### src/rtl/seq_magnitude_comparator.sv
// Multi-cycle magnitude comparator. Operands are compared DIGIT bits per
// clock, most-significant chunk first. The compare stops at the first chunk
// that differs. Signed operands are turned into offset-binary when they are
// captured, so one unsigned chunk compare serves both modes.
module seq_magnitude_comparator #(
    parameter  int unsigned WIDTH  = 16,
    parameter  int unsigned DIGIT  = 4,
    localparam int unsigned NCHUNK = WIDTH / DIGIT,
    localparam int unsigned CNTW   = $clog2(NCHUNK + 1)
) (
    input  logic             clk,
    input  logic             rst_n,
    input  logic             start,
    input  logic             signed_mode,
    input  logic [WIDTH-1:0] A,
    input  logic [WIDTH-1:0] B,
    output logic             busy,
    output logic             done,
    output logic [3:0]       R,
    output logic [CNTW-1:0]  cycles
);

    // Result encodings {NE, GT, EQ, LT}
    localparam logic [3:0] RES_LT = 4'b1001;
    localparam logic [3:0] RES_EQ = 4'b0010;
    localparam logic [3:0] RES_GT = 4'b1100;

    localparam logic [CNTW-1:0]  LAST_CHUNK = CNTW'(NCHUNK);
    localparam logic [WIDTH-1:0] MSB_MASK   = {1'b1, {(WIDTH-1){1'b0}}};

    typedef enum logic [1:0] {
        S_IDLE,
        S_RUN,
        S_DONE
    } state_t;

    state_t           state_q, state_d;
    logic [WIDTH-1:0] sa_q, sa_d;
    logic [WIDTH-1:0] sb_q, sb_d;
    logic [CNTW-1:0]  cnt_q, cnt_d;
    logic [3:0]       r_q, r_d;
    logic [CNTW-1:0]  cycles_q, cycles_d;

    logic [DIGIT-1:0] chunk_a;
    logic [DIGIT-1:0] chunk_b;
    logic [CNTW-1:0]  cnt_inc;
    logic [WIDTH-1:0] sign_flip;

    assign chunk_a   = sa_q[WIDTH-1 -: DIGIT];
    assign chunk_b   = sb_q[WIDTH-1 -: DIGIT];
    assign cnt_inc   = cnt_q + CNTW'(1);
    assign sign_flip = signed_mode ? MSB_MASK : '0;

    // State and datapath registers
    always_ff @(posedge clk or negedge rst_n) begin
        if (!rst_n) begin
            state_q  <= S_IDLE;
            sa_q     <= '0;
            sb_q     <= '0;
            cnt_q    <= '0;
            r_q      <= '0;
            cycles_q <= '0;
        end else begin
            state_q  <= state_d;
            sa_q     <= sa_d;
            sb_q     <= sb_d;
            cnt_q    <= cnt_d;
            r_q      <= r_d;
            cycles_q <= cycles_d;
        end
    end

    // Next-state, operand capture/shift and result decision.
    // The decision is written into the result register on the edge that
    // enters DONE, so R and cycles become visible together with done.
    always_comb begin
        state_d  = state_q;
        sa_d     = sa_q;
        sb_d     = sb_q;
        cnt_d    = cnt_q;
        r_d      = r_q;
        cycles_d = cycles_q;

        unique case (state_q)
            S_IDLE: begin
                if (start) begin
                    sa_d    = A ^ sign_flip;
                    sb_d    = B ^ sign_flip;
                    cnt_d   = '0;
                    state_d = S_RUN;
                end
            end

            S_RUN: begin
                cnt_d = cnt_inc;
                if (chunk_a != chunk_b) begin
                    r_d      = (chunk_a > chunk_b) ? RES_GT : RES_LT;
                    cycles_d = cnt_inc;
                    state_d  = S_DONE;
                end else if (cnt_inc == LAST_CHUNK) begin
                    r_d      = RES_EQ;
                    cycles_d = cnt_inc;
                    state_d  = S_DONE;
                end else begin
                    sa_d = sa_q << DIGIT;
                    sb_d = sb_q << DIGIT;
                end
            end

            S_DONE: begin
                // A start here is taken immediately so back-to-back
                // comparisons lose no cycle.
                state_d = S_IDLE;
                if (start) begin
                    sa_d    = A ^ sign_flip;
                    sb_d    = B ^ sign_flip;
                    cnt_d   = '0;
                    state_d = S_RUN;
                end
            end

            default: begin
                state_d = S_IDLE;
            end
        endcase
    end

    // Outputs
    always_comb begin
        busy   = (state_q == S_RUN);
        done   = (state_q == S_DONE);
        R      = r_q;
        cycles = cycles_q;
    end

endmodule

### config.mk
export PLATFORM = ihp-sg13g2
export DESIGN_NAME = seq_magnitude_comparator
export DESIGN_NICKNAME = d
export VERILOG_FILES = /design/src/rtl/seq_magnitude_comparator.sv
export SDC_FILE = /design/constraint.sdc
export NUM_CORES = 1
export LEC_CHECK = 0
export BUFFER_PORTS_ARGS = -buffer_cell sg13g2_buf_2
export CORE_UTILIZATION = 49
export CTS_CLUSTER_SIZE = 4
export DETAILED_ROUTE_END_ITERATION = 6
export PLACE_DENSITY = 0.82
export REMOVE_ABC_BUFFERS = 1
export SLEW_MARGIN = 20
export SYNTH_ARGS = -nofsm -noshare
export SYNTH_HDL_FRONTEND = slang
export SYNTH_SLANG_ARGS = --single-unit
### constraint.sdc
create_clock -name clk -period 1.26 [get_ports clk]
set_input_delay 0.126 -clock clk [delete_from_list [all_inputs] [get_ports clk]]
set_output_delay 0.126 -clock clk [all_outputs]
set_load 0.03 [all_outputs]
# After elaboration in Yosys (flattened, before gate mapping)
# Cells that the tools add are included.
[op_classes]
n_addsub = 1
order_cmp = 1
n_eq_ne = 9
n_mux = 21
bitwise = 2
reduce_logical = 8
[ops]
columns = ["operator", "count"]
rows = [
  ["two-way mux 16 bit", 7],
  ["case mux 16 bit (2 select lines)", 2],
  ["bitwise XOR 16 bit", 2],
  ["two-way mux 3 bit", 4],
  ["two-way mux 4 bit", 2],
  ["two-way mux 2 bit", 3],
  ["inequality test 2 bit, second input constant", 3],
  ["case mux 2 bit (3 select lines)", 1],
  ["case mux 3 bit (2 select lines)", 1],
  ["AND reduction 2 bit", 3],
  ["> comparator 4 bit", 1],
  ["inequality test 4 bit", 1],
  ["AND reduction 4 bit", 1],
  ["nonzero test 2 bit", 2],
  ["adder 3 x 1 -> 3 bit, second input constant", 1],
  ["== test 3 bit, second input constant", 1],
  ["inequality test 3 x 1 -> 1 bit, second input constant", 1],
  ["== test 2 x 1 -> 1 bit, second input constant", 1],
  ["== test 2 bit, second input constant", 1],
  ["logical NOT 2 bit", 1],
  ["inequality test 2 x 1 -> 1 bit, second input constant", 1],
  ["OR reduction 2 bit", 1],
  ["two-way mux 1 bit", 1],
]
[totals]
ff_bits = 44
in_bits = 36
output_inout_bits = 9
elab_cells = 48

# Longest topological paths before layout
# Gate-level depths: netlist of the first run.
[logic_depth]
word_depth = 5
ltp_mapped = 6
mapped_depth_nobuf = 6

# Worst setup path before layout of the first run
# OpenSTA, ideal clock, no wires.
[synth_path]
kind = "register to register"
startpoint = "reg sa_q[15]"
endpoint = "reg sa_q[10]"
setup_ns = 0.138
arrival_time_ns = 1.087
t_required_ns = 1.122
slack_ns = 0.035
stages_incl_launch_ff = 7
path_buffers = 1
synth_period_minus_slack_ns = 1.225
path_cell_list = "dfrbpq_1 xnor2_1 nand4_1 nor3_2 nor2_1 buf_1 a221oi_1"
[synth_between]
elab_chain_cells = 3
[synth_lines]
columns = ["item", "line", "rtl"]
rows = [
  ["start: declaration", "38", "logic [WIDTH-1:0] sa_q, sa_d;"],
  ["start signal: assignment", "58", "sa_q <= '0;"],
  ["start signal: assignment", "65", "sa_q <= sa_d;"],
  ["inequality test 4 bit", "96", "if (chunk_a != chunk_b) begin"],
  ["inequality test 2 bit (no source line)", "-", ""],
  ["AND reduction 4 bit (no source line)", "-", ""],
]
# No other way between the ends.
# A chain may end at the register's enable or synchronous reset.

# Worst setup path after layout of the first run
[layout_path]
startpoint = "reg sa_q[13]"
endpoint = "reg sa_q[14]"
# Same word-level chain as after synthesis.

==> impl_metrics.py, run 1 <==
metrics = {
    "sta": {
        "worstMarginPinSlew_ps": 294.5,
        "setup_tns_ps": 0,
        "max_freq_mhz": 842.4,
        "slew_violations": 0,
        "setup_viol": 0,
        "maxSlewHeadroom": 0.8825,
        "drv_fanout": 0,
        "hold_viol_final": 0,
        "fin_hold_ws_ps": 52.86,
        "period_needed_ps": 1187,
        "period_share": 0.9422,
        "fin_skew_ps": 3.827,
        "rsz0062_at_grt": "true",
    },
    "placed_design": {
        "place_congestion": 0.4984,
        "dp_hpwl_um": 5058,
        "numPortBuffers": 44,
    },
    "worst_setup_path": {
        "r2r_setup_slack_ps": 70,
        "cp.arrival_ps": 1260,
        "cp.required_ps": 1330,
        "crit_buf_inv": 1,
        "crit_family": "simple AND/OR/NAND/NOR gates",
        "cpPeakStageDelay_ps": 210,
        "ff2ff_path_depth": 6,
        "crit_path_cell_trace": "xnor2_1, nand4_1, nor3_2, nor2_2, buf_1, a221oi_1",
        "crit_path_end_kind": "flop",
        "reg2reg_from": "sa_q[13]",
        "crit_slowest_cell": "dfrbpq_2",
        "critPathKind": "flop to flop",
        "critical_path.max_fanout": 5,
        "r2r_end": "sa_q[14]",
        "start_kind": "flop",
    },
    "route": {
        "ant_nets": 0,
        "vias_per_cell": 5.631,
        "drtIter0Drc": 111,
        "wl_per_cell_um": 22.35,
        "routed-wl-metal4_um": 257,
        "dr.pass1.iters": 4,
        "wl_metal3_um": 2968,
        "drcViolationCount": 0,
        "metal2Wirelength_um": 3323,
        "wl_um": 6549,
        "vias": 1650,
    },
    "power_and_ir_drop": {
        "vdd_drop_max_mv": 5.991,
        "power.density_mw_per_mm2": 1025,
        "p_leak_nw": 188.5,
        "p_total_w": 0.004562,
    },
    "logic_synthesis": {
        "ys_warn_count": 1,
        "synth-seq-cells": 44,
        "yosysMostFrequentCell": "dfrbpq_1",
        "synth.area.top_cells": "dfrbpq_1 (59%), a221oi_1 (10%), nor2_1 (5.8%)",
        "syn-cell-area_sq_mm": 0.003636,
        "synth_ff_type": "dfrbpq_1",
        "netlist.area_leader.share": 0.5928,
        "seq_area_frac_synth": 0.5928,
        "avgSynthCellArea_sq_um": 17.07,
        "ys_types": 19,
        "netlist_instances": 213,
        "synth_common_cells": "dfrbpq_1 (44), inv_1 (38), nor2_1 (29)",
        "yosysTopAreaCell": "dfrbpq_1",
    },
    "die": {
        "pin_count": 45,
        "tap_cells": 0,
        "die_area_sq_mm": 0.01467,
        "rows": 22,
        "start_util": 0.5117,
        "die_w_um": 121.1,
        "die_y_um": 121.1,
        "core_sq_mm": 0.007105,
    },
    "cts": {
        "cts_tree": "done",
        "cts_buffers": 9,
        "clockRootBuffer": "buf_4",
        "hold_buffers": 0,
        "cts_max_level": 3,
        "insertion_delay_ps": 230,
        "clockBufferDepth": 2,
        "path_clk_slew_ps": 50,
        "cts_sinks": 44,
    },
    "worst_hold_path": {
        "hold_class": "primary input to flop",
        "worstHoldPathCells": 3,
        "hold_start": "A[0]",
        "holdPathEnd": "sa_q[0]",
    },
    "run_status": {
        "status": "completed",
    },
    "cells_and_area": {
        "antennaDiodeCount": 0,
        "area_delta_synth_final_pct": 22.41,
        "layout-drive-gt1-share": 0.2526,
        "layout.nets": 327,
    },
    "grt": {
        "globalRoutemetal4Util": 0.002279,
        "use_metal3": 0.1018,
        "grt_pass1_wl_um": 10190,
        "grt_usage": 0.06491,
        "grt_max_degree": 9,
        "grt_use_metal2": 0.1628,
        "top_usage_layer": "Metal2",
        "grt_pass1_vias": 1709,
        "grt-ovfl-total": 0,
        "antenna_found_initial": 0,
    },
    "run": {
        "drv_cap": 0,
    },
}
==> cell families (layout without fill, tap and decap cells) <==
kind of cell	count (synthesis)	in the layout	synth area share
compound gates	48	48	0.1612
xor+xnor	7	7	0.02794
buf+inv	49	129	0.07884
flops	44	44	0.5928
simple gates	65	65	0.1392
==> metrics by stage <==
stage | utilization | instances | setup WS, ps | area (sq um)
2_1_floorplan | - | 202 | -655.4 | 3556
4_1_cts | 0.6159 | 288 | 5.684 | 4376
5_1_grt | 0.6264 | 293 | -29.35 | 4451
3_3_place_gp | 0.5942 | 275 | 143.3 | 4222
6_report | 0.6264 | 293 | 72.89 | 4451
3_5_place_dp | 0.5942 | 275 | 8.932 | 4222
==> power breakdown <==
group	internal, W	switching (W)	total, W
sequential	0.00264	0.000170	0.00281
clock	0.000272	0.000309	0.000581
combinational	0.000504	0.000664	0.00117
total	0.00342	0.00114	0.00456
==> sequential cells by signal, indices dropped and copies added, names as in the netlist <==
name / cells
sa_q: 16
cnt_q: 3
state_q: 2
sb_q: 16
R: 4
cycles: 3
==> worst max path at each step <==
| stage | startpoint | endpoint | slack [ps] | depth (start not counted) |
|---|---|---|---|---|
| after floorplan | sa_q[15] | sa_q[10] | -660 | 5 |
| after global placement | sa_q[15] | R[0] | 140 | 7 |
| after detailed placement | sa_q[15] | sa_q[12] | 9 | 6 |
| after CTS | sa_q[15] | sa_q[12] | 6 | 6 |
| after global routing | sa_q[13] | sa_q[14] | -30 | 6 |
| final | sa_q[13] | sa_q[14] | 70 | 6 |
==> what timing repair did <==
action,CTS,global route
pin swaps,1,5
gates resized for setup,1,14
setup buffers,0,5
setup endpoints to repair,1,27
==> final cells by class <==
cell class | count | area, sq um
Inverter | 38 | 206.8
Multi-Input combinational cell | 120 | 1198
Timing Repair Buffer | 78 | 725.8
Clock inverter | 4 | 21.77
Fill cell | 384 | 2654
Sequential cell | 44 | 2168
Clock buffer | 9 | 130.6
==> worst min-delay path, stage by stage <==
cell,delay [ps]
buf_2,60
nand2_1,30
o21ai_1,40
==> layout by cell type (no fill, tap or decap), drive strengths merged <==
cell and instances:
a22oi 1, a221oi 26, a21o 2, nor2 29
inv 42, and2 1, o21ai 13, nand3 1
buf 87, nand4 1, dfrbpq 44, nor3 3
a21oi 6, nor2b 4, xor2 2, nand2 22
xnor2 5, nand2b 4
==> routing by layer <==
| metal | vias to the layer above | part of all wire |
|---|---|---|
| Metal4 | 0 | 0.039 |
| Metal1 | 910 | - |
| Metal5 | - | 0 |
| Metal2 | 704 | 0.51 |
| Metal3 | 36 | 0.45 |
(Power assumes the default switching activity.)
==> run 2: changes to the inputs <==
CELL_PAD_IN_SITES_DETAIL_PLACEMENT = 1   (was unset)
CELL_PAD_IN_SITES_GLOBAL_PLACEMENT = 1   (was unset)
CORE_UTILIZATION = 39   (was 49)
==> impl_metrics.py, run 2 (synthesized netlist as in run 1, its figures left out) <==
metrics = {
    "sta": {
        "period_needed_ps": 1178,
        "drv_fanout": 0,
        "max_freq_mhz": 849.0,
        "rsz0062_at_grt": "true",
        "fin_skew_ps": 2.824,
        "maxSlewHeadroom": 0.8990,
        "period_share": 0.9348,
        "hold_viol_final": 0,
        "slew_violations": 0,
        "setup_ws_ps": 82.17,
        "worstMarginPinSlew_ps": 253.3,
        "setup_viol": 0,
    },
    "cells_and_area": {
        "antennaDiodeCount": 0,
        "final-seq-area_sq_mm": 0.002163,
        "area_delta_synth_final_pct": 22.60,
        "fill_cells": 641,
        "layout.nets": 331,
        "multi_input_area_sq_mm": 0.001198,
        "layout_common_cells": "buf_2 (53), inv_1 (42), dfrbpq_1 (40)",
        "final_common_cell": "buf_2",
        "layout-drive-gt1-share": 0.2424,
    },
    "power_and_ir_drop": {
        "vdd_drop_max_mv": 5.344,
        "p_int_w": 0.003422,
        "power.share.clock": 0.128,
        "p_total_w": 0.004612,
        "p_switching_w": 0.001189,
        "p_leak_nw": 280.9,
        "switching_share": 0.2578,
        "pwr-share-comb": 0.265,
        "p_seq_frac": 0.607,
        "power.density_mw_per_mm2": 1034,
    },
    "grt": {
        "grt_pass1_wl_um": 11460,
        "antenna_found_initial": 0,
        "grt-ovfl-total": 0,
        "grt_pass1_vias": 1829,
        "grt_max_degree": 9,
        "grt_usage": 0.05932,
    },
    "worst_setup_path": {
        "crit_path_end_kind": "flop",
        "crit_path_cell_trace": "xnor2_1, nand4_1, nor3_2, buf_2, buf_8, buf_1, a221oi_1",
        "critPathKind": "flop to flop",
        "start_kind": "flop",
        "cp.arrival_ps": 1280,
        "crit_slowest_cell": "dfrbpq_2",
        "critical_path.max_fanout": 8,
        "cp.required_ps": 1360,
        "crit_buf_inv": 3,
        "cpPeakStageDelay_ps": 200,
        "crit_family": "simple AND/OR/NAND/NOR gates",
    },
    "cts": {
        "insertion_delay_ps": 230,
        "cts_sinks": 44,
        "cts_buffers": 9,
        "clockBufferDepth": 2,
        "cts_tree": "done",
        "clockRootBuffer": "buf_4",
        "cts_max_level": 3,
        "hold_buffers": 0,
        "path_clk_slew_ps": 50,
    },
    "die": {
        "die_y_um": 131.6,
        "start_util": 0.4008,
        "core_sq_mm": 0.009072,
        "die_area_sq_mm": 0.01731,
        "pin_count": 45,
        "tap_cells": 0,
        "die_w_um": 131.6,
        "rows": 25,
    },
    "route": {
        "wl_per_cell_um": 24.45,
        "dr.pass1.iters": 4,
        "drtIter0Drc": 80,
        "vias_per_cell": 5.660,
        "vias": 1681,
        "ant_nets": 0,
        "drcViolationCount": 0,
        "wl_um": 7262,
    },
    "run": {
        "drv_cap": 0,
    },
    "placed_design": {
        "dp_hpwl_um": 5721,
        "place_congestion": 0.5040,
        "numPortBuffers": 44,
        "dp_slack_ps": 88.47,
    },
    "run_status": {
        "status": "completed",
    },
    "worst_hold_path": {
        "hold_class": "primary input to flop",
    },
}
[run 2: worst paths after layout]
kind	startpoint	to	slack, ps	cells past startpoint
worst min-delay path	A[2]	sa_q[2]	50	3
worst max-delay path	sb_q[13]	sb_q[15]	80	7
worst min register to register	cycles[2]	cycles[2]	290	2
worst max register to register	sb_q[13]	sb_q[15]	80	7
max in group asynchronous	rst_n	sb_q[12]	770	3
min in group asynchronous	rst_n	sa_q[3]	140	1
[run 2: metrics by stage]
stage	hold WS (ps)	area [sq um]	setup TNS, ps	util	instances
after detailed placement	279.6	4204	0	0.4634	279
after global placement	270.8	4197	0	0.4626	278
after global routing	42.56	4458	-458.2	0.4914	297
final	52.18	4458	0	0.4914	297
after CTS	46.03	4356	0	0.4802	292
after floorplan	221.6	3556	-17250	-	202
[run 2: per-layer routing]
layer | global-route usage | wire, um
Metal2 | 0.1585 | 4133
Metal3 | 0.08750 | 3068
Metal4 | 0.0005466 | 59
Metal5 | 0 | 0
[run 2: cell type report]
| type | instances | share of cell area |
|---|---|---|
| clock inverters | 4 | 0.004884 |
| repair buffers | 82 | 0.1656 |
| flip-flops and latches | 44 | 0.4851 |
| multi-input cells | 120 | 0.2686 |
| clock buffers | 9 | 0.02930 |
| inverters | 38 | 0.04640 |
[run 2: power groups by stage]
stage          combinational [W]  sequential (W)  clock, W
2_1_floorplan           0.000637         0.00287         0
3_3_place_gp             0.00110         0.00279         0
3_5_place_dp             0.00114         0.00282         0
4_1_cts                  0.00115         0.00280  0.000608
5_1_grt                  0.00137         0.00284  0.000653
6_report                 0.00122         0.00280  0.000590
[run 2: worst min-delay path: stages]
cell     delay [ps]
buf_2            60
nand2_1          30
o21ai_1          40
[run 2: what timing repair did]
action	4_1_cts	5_1_grt
resized for setup	0	17
setup buffers	0	5
endpoints found under the setup margin	0	14
hold endpoints to repair	0	0
==> run 3: changes to the inputs <==
CORE_UTILIZATION = 43   (was 39)
PLACE_DENSITY = 0.86   (was 0.82)
clock period = 1.1 ns   (was 1.26 ns; I/O delays follow)
==> impl_metrics.py, run 3 (synthesized netlist as in run 1, its figures left out) <==
metrics = {
    "sta": {
        "rsz0062_at_grt": "true",
        "slew_violations": 0,
        "period_needed_ps": 1181,
        "maxSlewHeadroom": 0.9051,
        "fin_hold_ws_ps": 33.89,
        "setup_viol": 25,
        "setup_tns_ps": -823.8,
        "hold_viol_final": 0,
        "drv_fanout": 0,
        "setup_ws_ps": -81.32,
        "fin_skew_ps": 4.443,
        "period_share": 1.074,
        "worstMarginPinSlew_ps": 237.9,
        "max_freq_mhz": 846.5,
    },
    "placed_design": {
        "dp_hpwl_um": 5841,
        "dpl.cell_count": 288,
        "place_congestion": 0.4926,
        "dp_slack_ps": -90.24,
        "numPortBuffers": 44,
    },
    "grt": {
        "grt_pass1_wl_um": 12260,
        "use_metal3": 0.1008,
        "grt_max_degree": 9,
        "globalRoutemetal4Util": 0,
        "grt_usage": 0.07018,
        "antenna_found_initial": 0,
        "grt-ovfl-total": 0,
        "grt_use_metal2": 0.1908,
        "grt_pass1_vias": 1928,
        "top_usage_layer": "Metal2",
    },
    "cts": {
        "cts_tree": "done",
        "path_clk_slew_ps": 40,
        "hold_buffers": 0,
        "cts_max_level": 3,
        "clockBufferDepth": 2,
        "cts_buffers": 9,
        "insertion_delay_ps": 230,
        "cts_sinks": 44,
        "clockRootBuffer": "buf_4",
    },
    "die": {
        "start_util": 0.4562,
        "core_sq_mm": 0.007971,
        "die_y_um": 127.0,
        "die_area_sq_mm": 0.01612,
        "tap_cells": 0,
        "rows": 23,
        "die_w_um": 127.0,
        "pin_count": 45,
    },
    "cells_and_area": {
        "final_common_cell": "buf_2",
        "layout_common_cells": "buf_2 (57), inv_1 (40), dfrbpq_1 (39)",
        "area_delta_synth_final_pct": 28.04,
        "final_cells": 309,
        "antennaDiodeCount": 0,
        "layout.nets": 343,
        "layout-drive-gt1-share": 0.2848,
        "fin_util": 0.5841,
    },
    "worst_hold_path": {
        "hold_class": "primary input to flop",
    },
    "route": {
        "drtIter0Drc": 92,
        "drcViolationCount": 0,
        "ant_nets": 0,
        "vias": 1783,
        "wl_per_cell_um": 25.05,
        "wl_um": 7740,
        "dr.pass1.iters": 4,
        "vias_per_cell": 5.770,
    },
    "run_status": {
        "status": "finished, violations left",
        "violations": "setup timing",
    },
    "power_and_ir_drop": {
        "vdd_drop_max_mv": 10.71,
        "p_leak_nw": 199.7,
        "power.density_mw_per_mm2": 1181,
    },
    "run": {
        "drv_cap": 0,
    },
    "worst_setup_path": {
        "cp.required_ps": 1220,
        "cp.arrival_ps": 1300,
        "critical_path.max_fanout": 5,
        "start_kind": "flop",
        "critPathKind": "flop to flop",
        "crit_path_end_kind": "flop",
    },
}
[run 3: changes by cell type in the layout (fill, tap and decap cells not counted), sizes merged]
cell  before  now
buf       91  103
[run 3: layout make-up]
type	instances	area (sq um)
flip-flops and latches	44	2165
multi-input cells	120	1212
clock inverters	4	21.77
fillers	557	3315
inverters	38	210.5
clock buffers	9	130.6
repair buffers	94	916.3
[run 3: critical path, cell delays in order (launching register included)]
cell      delay, ps
dfrbpq_2        200
xnor2_1          90
nand4_1         180
buf_2           130
o21ai_1         170
buf_2           150
nor2_2           40
a21o_1          100
[run 3: path summary, 6_finish.rpt]
path / startpoint / to / slack [ps] / cells after the start
setup / recovery: sa_q[12] / R[1] / -80 / 7
hold / removal: B[2] / sb_q[2] / 30 / 3
setup reg to reg: sa_q[12] / R[1] / -80 / 7
hold reg to reg: cycles[0] / cycles[0] / 290 / 2
max in group asynchronous: rst_n / R[1] / 650 / 3
min in group asynchronous: rst_n / sb_q[3] / 90 / 1
[run 3: timing repair]
action                                  4_1_cts  5_1_grt
setup buffers                                 4        4
hold endpoints to repair                      0        0
gates resized for setup                      16       18
endpoints found under the setup margin       38       41
pin swaps                                     6        9
[run 3: per-layer routing]
layer | vias up | wire length, um
Metal5 | - | 0
Metal2 | 818 | 4414
Metal1 | 939 | -
Metal4 | 0 | 139
Metal3 | 26 | 3185
[run 3: stage by stage]
stage	total power, W	cell area [sq um]
final	0.005499	4656
after global routing	0.005806	4656
after CTS	0.005388	4534
after detailed placement	0.004638	4295
after global placement	0.004552	4295
after floorplan	0.004016	3556
[run 3: power breakdown]
group / switching, W / internal, W
Clock: 0.000349 / 0.000311
Sequential: 0.000178 / 0.00302
Combinational: 0.000902 / 0.000738
Total: 0.00143 / 0.00407
